$ cat config.mk
export PLATFORM = ihp-sg13g2
export DESIGN_NAME = instruction_fetch_unit
export DESIGN_NICKNAME = d
export VERILOG_FILES = /design/src/rtl/isa_pkg.sv /design/src/rtl/imem_array.sv /design/src/rtl/instruction_fetch_unit.sv
export SDC_FILE = /design/constraint.sdc
export NUM_CORES = 1
export LEC_CHECK = 0
export BUFFER_PORTS_ARGS = -buffer_cell sg13g2_buf_4
export CAP_MARGIN = 15
export CORE_ASPECT_RATIO = 1.25
export CORE_UTILIZATION = 55
export DETAILED_ROUTE_END_ITERATION = 6
export PLACE_DENSITY = 0.72
export SYNTH_ARGS = -nofsm -noshare
export SYNTH_HDL_FRONTEND = slang
export SYNTH_SLANG_ARGS = --single-unit
$ cat constraint.sdc
create_clock -name clk -period 2.2 [get_ports clk]
set_clock_uncertainty 0.15 [all_clocks]
set_input_delay 0.22 -clock clk [delete_from_list [all_inputs] [get_ports clk]]
set_output_delay 0.22 -clock clk [all_outputs]
set_load 0.005 [all_outputs]
$ cat src/rtl/isa_pkg.sv
// Shared ISA constants, opcodes and fetch FSM encoding.
// Imported by the fetch front end and its instruction store.
package isa_pkg;

    localparam int DEPTH  = 32;
    localparam int ADDR_W = 5;

    localparam logic [31:0] NOP_WORD = 32'hF800_0000;
    localparam logic [31:0] END_WORD = 32'hFFFF_FFFF;

    localparam logic [4:0] OP_ADDI = 5'd1;
    localparam logic [4:0] OP_J    = 5'd16;
    localparam logic [4:0] OP_NOP  = 5'd31;

    typedef logic [1:0] state_t;

    localparam state_t IDLE = 2'd0;
    localparam state_t RUN  = 2'd1;
    localparam state_t HALT = 2'd2;

    function automatic logic [4:0] opcode(input logic [31:0] w);
        return w[31:27];
    endfunction

endpackage

$ cat src/rtl/imem_array.sv
// Instruction store: one synchronous write port, one async read.
// Contents survive reset so a loaded program can be re-run.
module imem_array #(
    parameter int DEPTH  = 32,
    parameter int ADDR_W = 5
) (
    input  logic              clk,
    input  logic              we,
    input  logic [ADDR_W-1:0] waddr,
    input  logic [31:0]       wdata,
    input  logic [ADDR_W-1:0] raddr,
    output logic [31:0]       rdata
);

    logic [31:0] mem [DEPTH];

    // program-load write, no reset on the storage
    always_ff @(posedge clk) begin
        if (we) begin
            mem[waddr] <= wdata;
        end
    end

    assign rdata = mem[raddr];

endmodule

$ cat src/rtl/instruction_fetch_unit.sv
// Fetch front end: PC, Instruct register, run/halt FSM, issue count.
// Next address comes back from decode on NEWPC each cycle.
import isa_pkg::*;

module instruction_fetch_unit #(
    parameter int DEPTH  = isa_pkg::DEPTH,
    parameter int ADDR_W = isa_pkg::ADDR_W
) (
    input  logic              clk,
    input  logic              rst_n,
    input  logic              load_en,
    input  logic [ADDR_W-1:0] load_addr,
    input  logic [31:0]       load_data,
    input  logic              start,
    input  logic              stall,
    input  logic [31:0]       NEWPC,
    output logic [31:0]       Instruct,
    output logic [31:0]       Pc,
    output logic              running,
    output logic              halted,
    output logic              fault,
    output logic [31:0]       fetch_cnt
);

    state_t            state;
    logic              wr_en;
    logic              in_range;
    logic [ADDR_W-1:0] rd_addr;
    logic [31:0]       rd_data;
    logic [31:0]       start_word;

    // loads are only accepted while the fetch loop is stopped
    assign wr_en    = load_en && (state != RUN);
    assign in_range = NEWPC < 32'(DEPTH);
    assign rd_addr  = (state == RUN) ? NEWPC[ADDR_W-1:0] : '0;

    // a load to word 0 on the start edge must be seen by that fetch
    assign start_word = (wr_en && load_addr == '0) ? load_data : rd_data;

    imem_array #(
        .DEPTH (DEPTH),
        .ADDR_W(ADDR_W)
    ) u_imem (
        .clk  (clk),
        .we   (wr_en),
        .waddr(load_addr),
        .wdata(load_data),
        .raddr(rd_addr),
        .rdata(rd_data)
    );

    // fetch FSM with PC, instruction and issue-count registers
    always_ff @(posedge clk or negedge rst_n) begin
        if (!rst_n) begin
            state     <= IDLE;
            Instruct  <= NOP_WORD;
            Pc        <= '0;
            fault     <= 1'b0;
            fetch_cnt <= '0;
        end else begin
            case (state)
                IDLE, HALT: begin
                    if (start) begin
                        state     <= RUN;
                        Pc        <= '0;
                        Instruct  <= start_word;
                        fetch_cnt <= 32'd1;
                        fault     <= 1'b0;
                    end
                end
                RUN: begin
                    if (!stall) begin
                        if (Instruct == END_WORD) begin
                            state    <= HALT;
                            Instruct <= NOP_WORD;
                        end else if (!in_range) begin
                            state    <= HALT;
                            fault    <= 1'b1;
                            Instruct <= NOP_WORD;
                            Pc       <= NEWPC;
                        end else begin
                            Pc        <= NEWPC;
                            Instruct  <= rd_data;
                            fetch_cnt <= fetch_cnt + 32'd1;
                        end
                    end
                end
                default: begin
                    state    <= IDLE;
                    Instruct <= NOP_WORD;
                end
            endcase
        end
    end

    assign running = (state == RUN);
    assign halted  = (state == HALT);

endmodule

$ cat ihp-sg13g2_excerpts/config.mk
# From ihp-sg13g2/config.mk (excerpt)
# The design's config.mk overrides what is set with ?=.
export DONT_USE_CELLS += \
sg13g2_lgcp_1 \
sg13g2_sighold \
sg13g2_slgcp_1 \
sg13g2_dfrbp_2
export IO_PLACER_V ?= Metal2
export IO_PLACER_H ?= Metal3
export CORE_MARGIN ?= 17.5
export PLACE_DENSITY ?= 0.65
export MIN_ROUTING_LAYER    ?= Metal2
export MAX_ROUTING_LAYER    ?= Metal5
$ cat ihp-sg13g2_excerpts/tech.lef
# From ihp-sg13g2/lef/sg13g2_tech.lef (excerpt)
LAYER Metal1
  TYPE ROUTING ;
  DIRECTION HORIZONTAL ;
  PITCH 0.42 ;
  WIDTH 0.16 ;
END Metal1
LAYER Metal2
  TYPE ROUTING ;
  DIRECTION VERTICAL ;
  PITCH 0.48 ;
  WIDTH 0.20 ;
END Metal2
LAYER Metal3
  TYPE ROUTING ;
  DIRECTION HORIZONTAL ;
  PITCH 0.42 ;
  WIDTH 0.20 ;
END Metal3
LAYER Metal4
  TYPE ROUTING ;
  DIRECTION VERTICAL ;
  PITCH 0.48 ;
  WIDTH 0.20 ;
END Metal4
LAYER Metal5
  TYPE ROUTING ;
  DIRECTION HORIZONTAL ;
  PITCH 0.42 ;
  WIDTH 0.20 ;
END Metal5
# From ihp-sg13g2/lef/sg13g2_stdcell.lef (excerpt)
SITE CoreSite
  CLASS CORE ;
  SIZE 0.48 BY 3.78 ;
END CoreSite
$ cat ihp-sg13g2_excerpts/setRC.tcl
# From ihp-sg13g2/setRC.tcl (excerpt)
# kohm/um and pF/um, for estimates until the routed wires are extracted.
set_layer_rc -layer Metal2 -resistance 2.53519E-03 -capacitance 1.69121E-04
set_layer_rc -layer Metal3 -resistance 1.54329E-03 -capacitance 1.82832E-04
set_layer_rc -layer Metal4 -resistance 6.31424E-04 -capacitance 1.66454E-04
set_layer_rc -layer Metal5 -resistance 6.84051E-04 -capacitance 8.57431E-05
set_wire_rc -signal -resistance 2.07259E-03 -capacitance 1.73072E-04
set_wire_rc -clock -resistance 2.48603E-03 -capacitance 1.44812E-04
$ cat ihp-sg13g2_excerpts/cells.lib
/* Excerpt of the cell library that the flow read, with its values unchanged. Cells: for some kinds
   of gate, the type with the most total area after synthesis (run 1). It also covers part of the
   worst setup path after synthesis (run 1). Some of that path's arcs have their delay table, with
   only the index points near the path's slews and loads. Of an arc's conditions, only those that
   set its delay on the path are kept. Other cells, attributes and tables are omitted. */
/* ihp-sg13g2/lib/sg13g2_stdcell_typ_1p20V_25C.lib */
library (sg13g2_stdcell_typ_1p20V_25C) {
  delay_model : table_lookup;
  capacitive_load_unit (1,pf);
  leakage_power_unit : "1pW";
  time_unit : "1ns";
  voltage_unit : "1V";
  nom_temperature : 25;
  nom_voltage : 1.2;
  operating_conditions (sg13g2_stdcell_typ_1p20V_25C) {
    process : 1;
    temperature : 25;
    voltage : 1.2;
  }
  lu_table_template (TIMING_DELAY_7x7ds1) {
    variable_1 : input_net_transition;
    variable_2 : total_output_net_capacitance;
  }
  cell (sg13g2_a21oi_1) {
    area : 9.072;
    cell_leakage_power : 114.477;
    pin (Y) {
      direction : "output";
      function : "!((A1*A2)+B1)";
    }
    pin (A1) {
      direction : "input";
      capacitance : 0.00301392;
    }
    pin (A2) {
      direction : "input";
      capacitance : 0.00304949;
    }
    pin (B1) {
      direction : "input";
      capacitance : 0.00287829;
    }
  }
  cell (sg13g2_a22oi_1) {
    area : 10.8486;
    pin (Y) {
      direction : "output";
      function : "!((A1*A2)+(B1*B2))";
      timing () {
        related_pin : "B2";
        timing_sense : negative_unate;
        timing_type : combinational;
        when : "(A1 * !A2)";
        cell_fall (TIMING_DELAY_7x7ds1) {
          index_1 ("0.0186, 0.0966");
          index_2 ("0.001, 0.0234, 0.039");
          values ( \
            "0.0346027, 0.128508, 0.192537", \
            "0.0598503, 0.170419, 0.23514" \
          );
        }
      }
    }
    pin (A1) {
      direction : "input";
      capacitance : 0.00310361;
    }
    pin (A2) {
      direction : "input";
      capacitance : 0.00309569;
    }
    pin (B1) {
      direction : "input";
      capacitance : 0.00303787;
    }
    pin (B2) {
      direction : "input";
      capacitance : 0.00301539;
    }
  }
  cell (sg13g2_buf_1) {
    area : 7.2576;
    cell_leakage_power : 110.317;
    pin (X) {
      direction : "output";
      function : "A";
    }
    pin (A) {
      direction : "input";
      capacitance : 0.00226339;
    }
  }
  cell (sg13g2_buf_2) {
    area : 9.072;
    pin (X) {
      direction : "output";
      function : "A";
      timing () {
        related_pin : "A";
        timing_sense : positive_unate;
        timing_type : combinational;
        cell_rise (TIMING_DELAY_7x7ds1) {
          index_1 ("0.0186, 0.0966");
          index_2 ("0.001, 0.0468");
          values ( \
            "0.0560683, 0.126202", \
            "0.0935084, 0.164723" \
          );
        }
      }
    }
    pin (A) {
      direction : "input";
      capacitance : 0.00261926;
    }
  }
  cell (sg13g2_dfrbpq_1) {
    area : 48.9888;
    cell_leakage_power : 510.516;
    pin (Q) {
      direction : "output";
      function : "IQ";
    }
    pin (CLK) {
      direction : "input";
      capacitance : 0.00276968;
    }
    pin (D) {
      direction : "input";
      capacitance : 0.00141962;
    }
    pin (RESET_B) {
      direction : "input";
      capacitance : 0.00508666;
    }
    ff (IQ,IQN) {
      clear : "RESET_B'";
      clocked_on : "CLK";
      next_state : "D";
    }
  }
  cell (sg13g2_mux2_1) {
    area : 18.144;
    cell_leakage_power : 246.339;
    pin (X) {
      direction : "output";
      function : "(!S*A0)+(S*A1)";
    }
    pin (A0) {
      direction : "input";
      capacitance : 0.00278055;
    }
    pin (A1) {
      direction : "input";
      capacitance : 0.00288461;
    }
    pin (S) {
      direction : "input";
      capacitance : 0.00505031;
    }
  }
  cell (sg13g2_mux4_1) {
    area : 38.1024;
    pin (X) {
      direction : "output";
      function : "(A0*(!S0*!S1))+(A1*(S0*!S1))+(A2*(!S0*S1))+(A3*(S0*S1))";
      timing () {
        related_pin : "S0";
        timing_sense : negative_unate;
        timing_type : combinational;
        when : "(A2 * !A3 * S1)";
        cell_fall (TIMING_DELAY_7x7ds1) {
          index_1 ("0.174, 0.3294, 0.6408, 1.263");
          index_2 ("0.001, 0.0234, 0.039");
          values ( \
            "0.259685, 0.3404, 0.380296", \
            "0.296848, 0.377372, 0.417106", \
            "0.352369, 0.433161, 0.472763", \
            "0.432988, 0.514317, 0.554269" \
          );
        }
      }
    }
    pin (A0) {
      direction : "input";
      capacitance : 0.0027824;
    }
    pin (A1) {
      direction : "input";
      capacitance : 0.00275974;
    }
    pin (A2) {
      direction : "input";
      capacitance : 0.00278105;
    }
    pin (A3) {
      direction : "input";
      capacitance : 0.00284281;
    }
    pin (S0) {
      direction : "input";
      capacitance : 0.00824878;
    }
    pin (S1) {
      direction : "input";
      capacitance : 0.00501805;
    }
  }
  cell (sg13g2_nor2_1) {
    area : 7.2576;
    pin (Y) {
      direction : "output";
      function : "!(A+B)";
      timing () {
        related_pin : "B";
        timing_sense : negative_unate;
        timing_type : combinational;
        cell_rise (TIMING_DELAY_7x7ds1) {
          index_1 ("0.0186, 0.0966");
          index_2 ("0.001, 0.0234");
          values ( \
            "0.0354437, 0.167884", \
            "0.0583183, 0.203188" \
          );
        }
      }
    }
    pin (A) {
      direction : "input";
      capacitance : 0.00304068;
    }
    pin (B) {
      direction : "input";
      capacitance : 0.00291906;
    }
  }
  cell (sg13g2_o21ai_1) {
    area : 9.072;
    cell_leakage_power : 126.64;
    pin (Y) {
      direction : "output";
      function : "!((A1+A2)*B1)";
    }
    pin (A1) {
      direction : "input";
      capacitance : 0.00337155;
    }
    pin (A2) {
      direction : "input";
      capacitance : 0.0033406;
    }
    pin (B1) {
      direction : "input";
      capacitance : 0.00320963;
    }
  }
}
## Use of the excerpt's cells after synthesis (run 1)

Cells by type:

| library cell | count | total area (um^2) |
|---|---|---|
| dfrbpq_1 | 1123 | 55014.4 |
| mux2_1 | 1182 | 21446.2 |
| o21ai_1 | 368 | 3338.5 |
| buf_1 | 330 | 2395.0 |
| mux4_1 | 60 | 2286.1 |
| a21oi_1 | 218 | 1977.7 |
| buf_2 | 174 | 1578.5 |
| a22oi_1 | 139 | 1508.0 |
| nor2_1 | 144 | 1045.1 |
| types not in the excerpt (27) | 809 | 7909.0 |
| all cells | 4547 | 98498.5 |

## Worst setup path after synthesis (run 1), arc by arc

No wires, ideal clock.

| start of the path | value |
|---|---|
| path type | input to register |
| arrival at the input port | 0.2200 ns |

Arcs:

| library cell | timing arc | edges | input transition (ns) | load (pF) | cell delay (ns) | arrival at the output (ns) |
|---|---|---|---|---|---|---|
| buf_2 | A to X | rise to rise | 0.0000 | 0.0136 | 0.0664 | 0.2864 |
| buf_2 | A to X | rise to rise | 0.0388 | 0.0175 | 0.0912 | 0.3776 |
| buf_2 | A to X | rise to rise | 0.0477 | 0.0225 | 0.1032 | 0.4808 |
| buf_1 | A to X | rise to rise | 0.0576 | 0.0983 | 0.3410 | 0.8218 |
| mux4_1 | S0 to X | rise to fall | 0.4060 | 0.0030 | 0.3179 | 1.1396 |
| a22oi_1 | A2 to Y | fall to rise | 0.0467 | 0.0031 | 0.0846 | 1.2242 |
| a21oi_1 | A2 to Y | rise to fall | 0.0708 | 0.0028 | 0.0713 | 1.2955 |
| nor2_1 | B to Y | fall to rise | 0.0464 | 0.0031 | 0.0563 | 1.3518 |
| a22oi_1 | B2 to Y | rise to fall | 0.0530 | 0.0014 | 0.0477 | 1.3995 |

| end of the path | value |
|---|---|
| data arrival time | 1.3995 ns |
| data required time | 1.9218 ns |
| setup slack | 0.5223 ns |

==> results.toml, run 1 <==
[run_status]
status = "finished with violations"
violations = "fanout limit"

[placed_design]
gp_congestion = 0.517
place.detailed.hpwl_mm = 174
placement.io_buffers = 172
inst_count_dp = 5985

[setup_path]
crit_required_ps = 2340
worst_path_arrival_time_ps = 2270
reg2reg_slack_ps = 70
critical_path.slowest_cell = "sg13g2_buf_2"
timing.critical_path.to_type = "flip-flop"
timing.critical_path.cells = "nand2b_2 -> inv_2 -> nor3_1 -> nand2_1 -> nor2_1 -> buf_1 -> buf_2 -> mux2_1"
critical_path.startpoint_type = "flip-flop"
cp_max_fo = 8
critPathKind = "reg -> reg"
critical_path.reg2reg.endpoint = "u_imem.mem[22][28]$_DFFE_PP_"
worst_path_largest_cell_delay_ps = 280
reg2reg_from = "state[1]$_DFFE_PN0P_"
worst-r2r-cell-count = 8

[logic_synthesis]
ys_seq_elements = 1123
yosys.cell_count.top_type = "sg13g2_mux2_1"
synth_cells = 4547
post_synth.cell_area_avg_um2 = 21.7
synth_top_flop_cell = "sg13g2_dfrbpq_1"
synth.top_cell.area_share = 0.559
netlist_area_um2 = 98500
synth.distinct_cells = 36
synth.top_cells.by_count = "1182 x sg13g2_mux2_1, 1123 x sg13g2_dfrbpq_1, 368 x sg13g2_o21ai_1"
synth_largest_area_cell = "sg13g2_dfrbpq_1"
yosysWarnings = 1
synth.top_cells.by_area = "sg13g2_dfrbpq_1 56%, sg13g2_mux2_1 22%, sg13g2_o21ai_1 3.4%, sg13g2_buf_1 2.4%, sg13g2_mux4_1 2.3%"
seq_area_frac_synth = 0.559

[global_route]
grt_pass1_wl_mm = 333
maximum_number_of_pins_on_one_net_before_global_route_repair = 17
grt_overflow = 0
number_of_global_route_vias_before_repair = 40300
gr-usage-all-layers = 0.139
initial_antenna_violation_count = 3

[floorplanning]
floorplan.rows = 124
chipWidth_um = 414
chipHeight_um = 508
total_die_area_um2 = 210000
tap_cells = 0
num_io_pins = 173
initial_utilization = 0.556
core_region_area_um2 = 177000

[sta]
drv_fanout = 1
finalCritPeriodShare = 0.969
worst-slew-pin-transition_ps = 471
finalMaxSlewViolations = 0
period_needed_ps = 2130
final_hold_viol_count = 0
rsz0062_at_grt = "no"
tns_ps = 0
slew_headroom = 0.812
fmax_mhz = 469
report.final.setup_viol = 0

[route]
drt.antenna.violating_nets = 0
routed_wirelength_mm = 231
route.detailed.wl_per_inst_um = 37.0
drt_first_iter_violations = 2927
via_per_inst = 6.40
drc = 0
drt_pass1_iterations = 5
routed-via-count = 40000

[final_layout]
stdcell_count = 6257
final_layout_size_suffix_gt1_frac = 0.106
ff_latch_area_um2 = 55000
antennaDiodeCount = 0
multi_input_comb_area_um2 = 38400
area_delta_synth_final_pct = 23.2
final.fill_count = 7640
final_net_count = 6319

[worst_hold_path]
holdPathEnd = "u_imem.mem[27][29]$_DFFE_PP_"
worst_hold_startpoint = "load_addr[4]"
hold-path-cell-count = 4
timing.hold.worst.class = "in -> reg"

[clock_network]
tritoncts = "built"
clk_transition_reported_paths_ps = 30
cts-root-to-sink-buffers = 4
cts_htree_levels = 5
clockRootBuffer = "sg13g2_buf_16"
cts_sinks = 1123
cts_buffers = 190
source_to_sink_clock_delay_at_the_later_pin_of_the_worst_skew_pair_ps = 420

[pwr]
power_density_nw_per_um2 = 523
peakVddDrop_mv = 12.9
leakage_uw = 4.44

[run]
max-cap-violations = 0
layout by cell type (no fill, tap or decap), drive strengths merged, types with 5 or more instances in the layout:
cell type / netlist / layout
a21o: 13 / 13
nand4: 21 / 21
and4: 9 / 9
nand3: 29 / 29
nor4: 18 / 18
nand3b: 20 / 20
nand2: 144 / 144
or3: 6 / 6
nand2b: 138 / 138
a21oi: 218 / 218
a221oi: 99 / 99
dlygate4sd3: 0 / 64
nor3: 96 / 96
tiehi: 1 / 1024
buf: 533 / 1156
xnor2: 5 / 5
nor2b: 13 / 13
inv: 106 / 106
o21ai: 368 / 368
mux4: 60 / 60
and2: 37 / 37
dfrbpq: 1123 / 1123
and3: 5 / 5
mux2: 1182 / 1182
nor2: 144 / 144
a22oi: 139 / 139
or2: 16 / 16
worst max path at each step:
stage | startpoint | to | slack [ps] | cells after the start
3_3_place_gp | NEWPC[13] | Instruct[9]$_DFFE_PN0P_ | 50 | 10
4_1_cts | Instruct[14]$_DFFE_PN0P_ | Pc[26]$_DFFE_PN0P_ | 40 | 11
2_1_floorplan | NEWPC[2] | Instruct[10]$_DFFE_PN0P_ | 520 | 9
3_5_place_dp | NEWPC[2] | Instruct[22]$_DFFE_PN0P_ | -80 | 12
6_report | state[1]$_DFFE_PN0P_ | u_imem.mem[22][28]$_DFFE_PP_ | 70 | 8
5_1_grt | state[0]$_DFFE_PN0P_ | Instruct[7]$_DFFE_PN0P_ | 10 | 11
repair_timing:
| action | 4_1_cts | 5_1_grt |
|---|---|---|
| gates resized for setup | 1 | 13 |
| setup buffers | 0 | 4 |
| endpoints found under the setup margin | 8 | 62 |
| cloned | 0 | 0 |
| pin swaps | 0 | 2 |
| hold buffers | 64 | 0 |
| endpoints found under the hold margin | 485 | 0 |
power breakdown:
part / total (µW) / internal [µW] / switching, µW
clock network: 20000 / 13500 / 6470
registers: 35400 / 33600 / 1800
logic: 8180 / 4320 / 3860
per-layer routing:
metal	global-route usage	wire, µm	part of all wire	up-vias
Metal2	0.335	115000	0.50	18900
Metal5	0	210	0.00091	-
Metal1	-	-	-	19600
Metal3	0.226	104000	0.45	1497
Metal4	0.00645	12500	0.054	27
cells by family after synthesis:
logic type	share of synthesized area
AOI/OAI and AO/OA	0.0855
other	0.0000737
xor gates and xnor gates	0.00103
DFF	0.559
muxes	0.241
buffers and inverters	0.0518
and+or+nand+nor	0.0621
critical path: cells and delay by family (launching register included):
family | cells | cell delay, ps
muxes | 1 | 220
buffers and inverters | 3 | 620
DFF | 1 | 220
and+or+nand+nor | 4 | 780
final cells by class:
class | instances | share of cell area
Multi-Input combinational cell | 2784 | 0.317
Timing Repair Buffer | 1016 | 0.0877
Clock buffer | 204 | 0.0763
Sequential cell | 1123 | 0.453
Tie cell | 1024 | 0.0613
Inverter | 106 | 0.00479
registers in the layout, summed over array words and instances (netlist names):
name,flops
state,2
Instruct,32
Pc,32
fault,1
u_imem.mem,1024
fetch_cnt,32
through the flow:
stage	total power, µW	area, µm²	util	setup WS (ps)	hold slack, ps
after global placement	43100	111000	0.626	49.0	125
final	63500	121000	0.684	68.0	116
after detailed placement	43400	111000	0.626	-84.9	128
after CTS	63300	121000	0.684	36.5	9.42
after global routing	65200	121000	0.684	10.2	25.7
after floorplan	40100	106000	-	522	120
Note: power is estimated with default switching activity, not from simulation.
==> inputs of run 2 (changes only) <==
--- a/config.mk
+++ b/config.mk
@@ -7,7 +7,6 @@
 export LEC_CHECK = 0
 export BUFFER_PORTS_ARGS = -buffer_cell sg13g2_buf_4
 export CAP_MARGIN = 15
-export CORE_ASPECT_RATIO = 1.25
 export CORE_UTILIZATION = 55
 export DETAILED_ROUTE_END_ITERATION = 6
 export PLACE_DENSITY = 0.72
==> run 2 against run 1 <==
Count of clock-buffer cells in the layout did not move. The run still ends with fanout limit unresolved. Wire length fell by 1.8%. Maximum frequency fell by 0.54%. Clock power barely moved. Setup slack got worse by 12 ps.
==> results.toml, run 2 (synthesis gave the netlist of run 1 again) <==
[run_status]
status = "finished with violations"
violations = "fanout limit"

[clock_network]
cts-root-to-sink-buffers = 4
cts_htree_levels = 5
cts_sinks = 1123
tritoncts = "built"
clk_transition_reported_paths_ps = 20
clockRootBuffer = "sg13g2_buf_16"
cts_buffers = 190
source_to_sink_clock_delay_at_the_later_pin_of_the_worst_skew_pair_ps = 420

[global_route]
grt_pass1_wl_mm = 329
gr-usage-all-layers = 0.137
initial_antenna_violation_count = 4
number_of_global_route_vias_before_repair = 40500
maximum_number_of_pins_on_one_net_before_global_route_repair = 17
grt_overflow = 0

[setup_path]
critical_path.slowest_cell = "sg13g2_dlygate4sd3_1"
critical_path.startpoint_type = "input pin"
reg2reg_from = "Instruct[16]$_DFFE_PN0P_"
worst_path_arrival_time_ps = 2280
worst_path_largest_cell_delay_ps = 390
critical_path.reg2reg.endpoint = "Instruct[12]$_DFFE_PN0P_"
worst-r2r-cell-count = 11
reg2reg_slack_ps = 70
timing.critical_path.cells = "dlygate4sd3_1 -> buf_4 -> nor4_1 -> nand2_2 -> nor4_2 -> nand4_1 -> buf_8 -> buf_1 -> a21oi_1 -> nor2_1 -> a22oi_1"
timing.critical_path.to_type = "flip-flop"
crit_required_ps = 2330
critPathKind = "in -> reg"
worst_path_dominant_cell_family = "simple AND/OR/NAND/NOR gates"
cp_max_fo = 8
cp.buffers_inverters = 4

[sta]
slew_headroom = 0.833
finalMaxSlewViolations = 0
report.final.setup_viol = 0
finalWorstSetupSlack_ps = 56.4
fmax_mhz = 467
worst-slew-pin-transition_ps = 418
tns_ps = 0
final_hold_viol_count = 0
finalCritPeriodShare = 0.974
worst_case_hold_slack_ps = 98.5
period_needed_ps = 2140
drv_fanout = 1

[route]
routed-via-count = 39400
drt.antenna.violating_nets = 0
route.layer.metal2.wl_mm = 112
metal4_length_mm = 8.60
routed_wirelength_mm = 227
top_layer_used = "Metal5"
route.detailed.wl_per_inst_um = 36.4
drc = 0
drt_pass1_iterations = 5
via_per_inst = 6.32
drt_first_iter_violations = 2584
routed-wl-metal3_mm = 105

[floorplanning]
floorplan.rows = 111
initial_utilization = 0.555
tap_cells = 0
num_io_pins = 173
chipWidth_um = 458
core_region_area_um2 = 177000
total_die_area_um2 = 210000
chipHeight_um = 458

[worst_hold_path]
hold-path-cell-count = 5
holdPathEnd = "Instruct[18]$_DFFE_PN0P_"
worst_hold_startpoint = "NEWPC[3]"
timing.hold.worst.class = "in -> reg"

[pwr]
leakage_uw = 4.46
peakVddDrop_mv = 12.2
power_density_nw_per_um2 = 524

[placed_design]
gp_congestion = 0.516
placement.io_buffers = 172
inst_count_dp = 5970
preCtsSetupSlack_ps = -66.6
place.detailed.hpwl_mm = 171

[final_layout]
final_layout_size_suffix_gt1_frac = 0.101
leading_cell_type_in_the_layout_fill_and_taps_excluded = "sg13g2_mux2_1"
final_net_count = 6301
largest_reg_flops = 1024
antennaDiodeCount = 0
area_delta_synth_final_pct = 22.8
layout_common_cells = "1182 x sg13g2_mux2_1, 1122 x sg13g2_dfrbpq_1, 1024 x sg13g2_tiehi"
stdcell_count = 6239
top_register = "u_imem.mem"

[run]
max-cap-violations = 0
## run 2: cell count changes in the layout (fill, tap and decap cells not counted), sizes merged
| cell | delta |
|---|---|
| buf | -16 |
| dlygate4sd3 | -2 |
## run 2: per-layer routing
metal	vias to the layer above	GRT usage
Metal4	60	0.00315
Metal2	18700	0.317
Metal5	-	0.00207
Metal3	1178	0.231
Metal1	19500	-
## run 2: area by class of cell
cell class	count	area, µm²
fill	7694	56400
sequential	1123	55000
multi-input combinational	2784	38500
timing repair buffer	998	10300
clock buffer	204	9250
tie	1024	7430
inverter	106	581
## run 2: power by group
| part | internal, µW | switching, µW | total (µW) |
|---|---|---|---|
| clock | 13500 | 6520 | 20000 |
| sequential | 33600 | 1700 | 35200 |
| combinational | 4280 | 3880 | 8160 |
## run 2: worst max path at each step
stage | from | slack (ps) | cells past startpoint | end
6_report | NEWPC[13] | 60 | 11 | Instruct[12]$_DFFE_PN0P_
5_1_grt | NEWPC[13] | -9 | 11 | Instruct[12]$_DFFE_PN0P_
4_1_cts | Instruct[16]$_DFFE_PN0P_ | 10 | 11 | Instruct[7]$_DFFE_PN0P_
3_5_place_dp | NEWPC[6] | -70 | 10 | Instruct[17]$_DFFE_PN0P_
3_3_place_gp | NEWPC[6] | -110 | 10 | Instruct[17]$_DFFE_PN0P_
2_1_floorplan | NEWPC[2] | 520 | 9 | Instruct[10]$_DFFE_PN0P_
## run 2: through the flow
step / total power [µW] / area [µm²] / util
after detailed placement: 43300 / 111000 / 0.623
after CTS: 63300 / 121000 / 0.681
after global placement: 43000 / 111000 / 0.623
after global routing: 65200 / 121000 / 0.682
final: 63400 / 121000 / 0.682
after floorplan: 40100 / 106000 / -
## run 2: worst reg2reg max path: cells and delay by family, from the launching register on
family                 cells  stage delay (ps)
AND/OR/NAND/NOR            5              780
flip-flops                 1              260
AO/OA/AOI/OAI              2              210
buffers and inverters      4              610
## run 2: repair_timing
action,CTS,global route
setup endpoints to repair,16,131
pin swaps,0,3
resized for setup,4,18
hold buffers,62,0
cloned,0,0
setup buffers,0,3
hold endpoints to repair,547,0
==> inputs of run 3 (changes only) <==
--- a/config.mk
+++ b/config.mk
@@ -5,7 +5,7 @@
 export SDC_FILE = /design/constraint.sdc
 export NUM_CORES = 1
 export LEC_CHECK = 0
-export BUFFER_PORTS_ARGS = -buffer_cell sg13g2_buf_4
+export BUFFER_PORTS_ARGS = -buffer_cell sg13g2_buf_2
 export CAP_MARGIN = 15
 export CORE_UTILIZATION = 55
 export DETAILED_ROUTE_END_ITERATION = 6
==> run 3 against run 2 <==
The flow still finishes with violations (fanout limit). Critical path depth grew 1. Count of clock-buffer cells in the layout unchanged. Power down 0.17%. Critical path type unchanged. Largest cell class unchanged.
==> results.toml, run 3 (synthesis gave the netlist of run 1 again) <==
[run_status]
status = "finished with violations"
violations = "fanout limit"

[final_layout]
antennaDiodeCount = 0
top_register = "u_imem.mem"
largest_reg_flops = 1024
final_core_utilization = 0.681
area_delta_synth_final_pct = 22.7
final_layout_size_suffix_gt1_frac = 0.109
layout_common_cells = "1182 x sg13g2_mux2_1, 1121 x sg13g2_dfrbpq_1, 1024 x sg13g2_tiehi"
final_net_count = 6329
leading_cell_type_in_the_layout_fill_and_taps_excluded = "sg13g2_mux2_1"
final.fill_count = 7699

[floorplanning]
core_region_area_um2 = 177000
initial_utilization = 0.555
num_io_pins = 173
chipWidth_um = 458
total_die_area_um2 = 210000
tap_cells = 0
chipHeight_um = 458
floorplan.rows = 111

[global_route]
grt_overflow = 0
number_of_global_route_vias_before_repair = 40400
initial_antenna_violation_count = 4
maximum_number_of_pins_on_one_net_before_global_route_repair = 17
gr-usage-all-layers = 0.137
grt_pass1_wl_mm = 330

[sta]
report.final.setup_viol = 0
slew_headroom = 0.846
drv_fanout = 1
period_needed_ps = 2100
worst-slew-pin-transition_ps = 385
fmax_mhz = 476
finalCritPeriodShare = 0.954
final_hold_viol_count = 0
finalMaxSlewViolations = 0
tns_ps = 0

[clock_network]
cts_sinks = 1123
clk_transition_reported_paths_ps = 20
source_to_sink_clock_delay_at_the_later_pin_of_the_worst_skew_pair_ps = 420
cts_htree_levels = 5
cts-root-to-sink-buffers = 4
tritoncts = "built"
clockRootBuffer = "sg13g2_buf_16"
cts_buffers = 190

[setup_path]
timing.critical_path.to_type = "flip-flop"
reg2reg_slack_ps = 110
critPathKind = "in -> reg"
critical_path.startpoint_type = "input pin"
cp_max_fo = 8
crit_required_ps = 2330
worst_path_arrival_time_ps = 2230

[pwr]
power_density_nw_per_um2 = 524
peakVddDrop_mv = 8.44
leakage_uw = 4.47

[route]
drt_pass1_iterations = 5
routed-wl-metal3_mm = 106
route.layer.metal2.wl_mm = 112
routed_wirelength_mm = 228
drc = 0
metal4_length_mm = 10.3
drt.antenna.violating_nets = 0
via_per_inst = 6.33
route.detailed.wl_per_inst_um = 36.5
routed-via-count = 39700
drt_first_iter_violations = 2780

[placed_design]
gp_congestion = 0.517
place.detailed.hpwl_mm = 173
placement.io_buffers = 172

[worst_hold_path]
timing.hold.worst.class = "in -> reg"

[run]
max-cap-violations = 0
[run 3: power by group]
| part | internal, µW | switching (µW) |
|---|---|---|
| Sequential | 33600 | 1750 |
| Combinational | 4130 | 3870 |
| Clock | 13500 | 6520 |
| Total | 51200 | 12100 |
[run 3: repair_timing]
action,in CTS,in global routing
endpoints found under the hold margin,300,0
pin swaps,0,6
endpoints found under the setup margin,72,54
hold buffers,63,0
resized for setup,2,10
setup buffers,0,6
[run 3: worst max-delay path, stage by stage]
cell	delay, ps
sg13g2_dlygate4sd3_1	380
sg13g2_buf_2	90
sg13g2_nor4_1	190
sg13g2_nand2_1	220
sg13g2_nor4_2	170
sg13g2_buf_2	130
sg13g2_nand4_1	190
sg13g2_buf_8	160
sg13g2_buf_2	140
sg13g2_a21oi_1	170
sg13g2_nor2_1	70
sg13g2_a22oi_1	80
[run 3: through the flow]
step	cell area (µm²)	instances	setup WS, ps	hold slack, ps	power [µW]
floorplan	106000	5570	522	120	40100
global placement	111000	5993	-67.2	120	42900
detailed placement	111000	5994	-80.7	125	43200
CTS	121000	6261	38.8	27.9	63100
global route	121000	6267	-1.49	55.0	65000
finish	121000	6267	101	119	63300
[run 3: cell type report]
class | count | area, µm² | area share
Multi-Input combinational cell | 2784 | 38400 | 0.318
Tie cell | 1024 | 7430 | 0.0615
Sequential cell | 1123 | 55000 | 0.455
Clock buffer | 204 | 9250 | 0.0765
Timing Repair Buffer | 1026 | 10200 | 0.0844
Inverter | 106 | 588 | 0.00486
[run 3: worst paths after layout]
path,start,end,cells after the start
max,NEWPC[16],Instruct[15]$_DFFE_PN0P_,12
min,load_en,u_imem.mem[0][29]$_DFFE_PP_,5
max reg2reg,Instruct[12]$_DFFE_PN0P_,Instruct[31]$_DFFE_PN1P_,11
min reg2reg,Pc[28]$_DFFE_PN0P_,Pc[28]$_DFFE_PN0P_,2
max in group asynchronous,rst_n,fetch_cnt[1]$_DFFE_PN0P_,5
min in group asynchronous,rst_n,fetch_cnt[19]$_DFFE_PN0P_,2
[run 3: metal layers]
layer,vias up,GRT usage,part of all wire
Metal5,-,0,0.0013
Metal4,29,0.00593,0.045
Metal3,1296,0.232,0.46
Metal2,18800,0.318,0.49
Metal1,19600,-,-
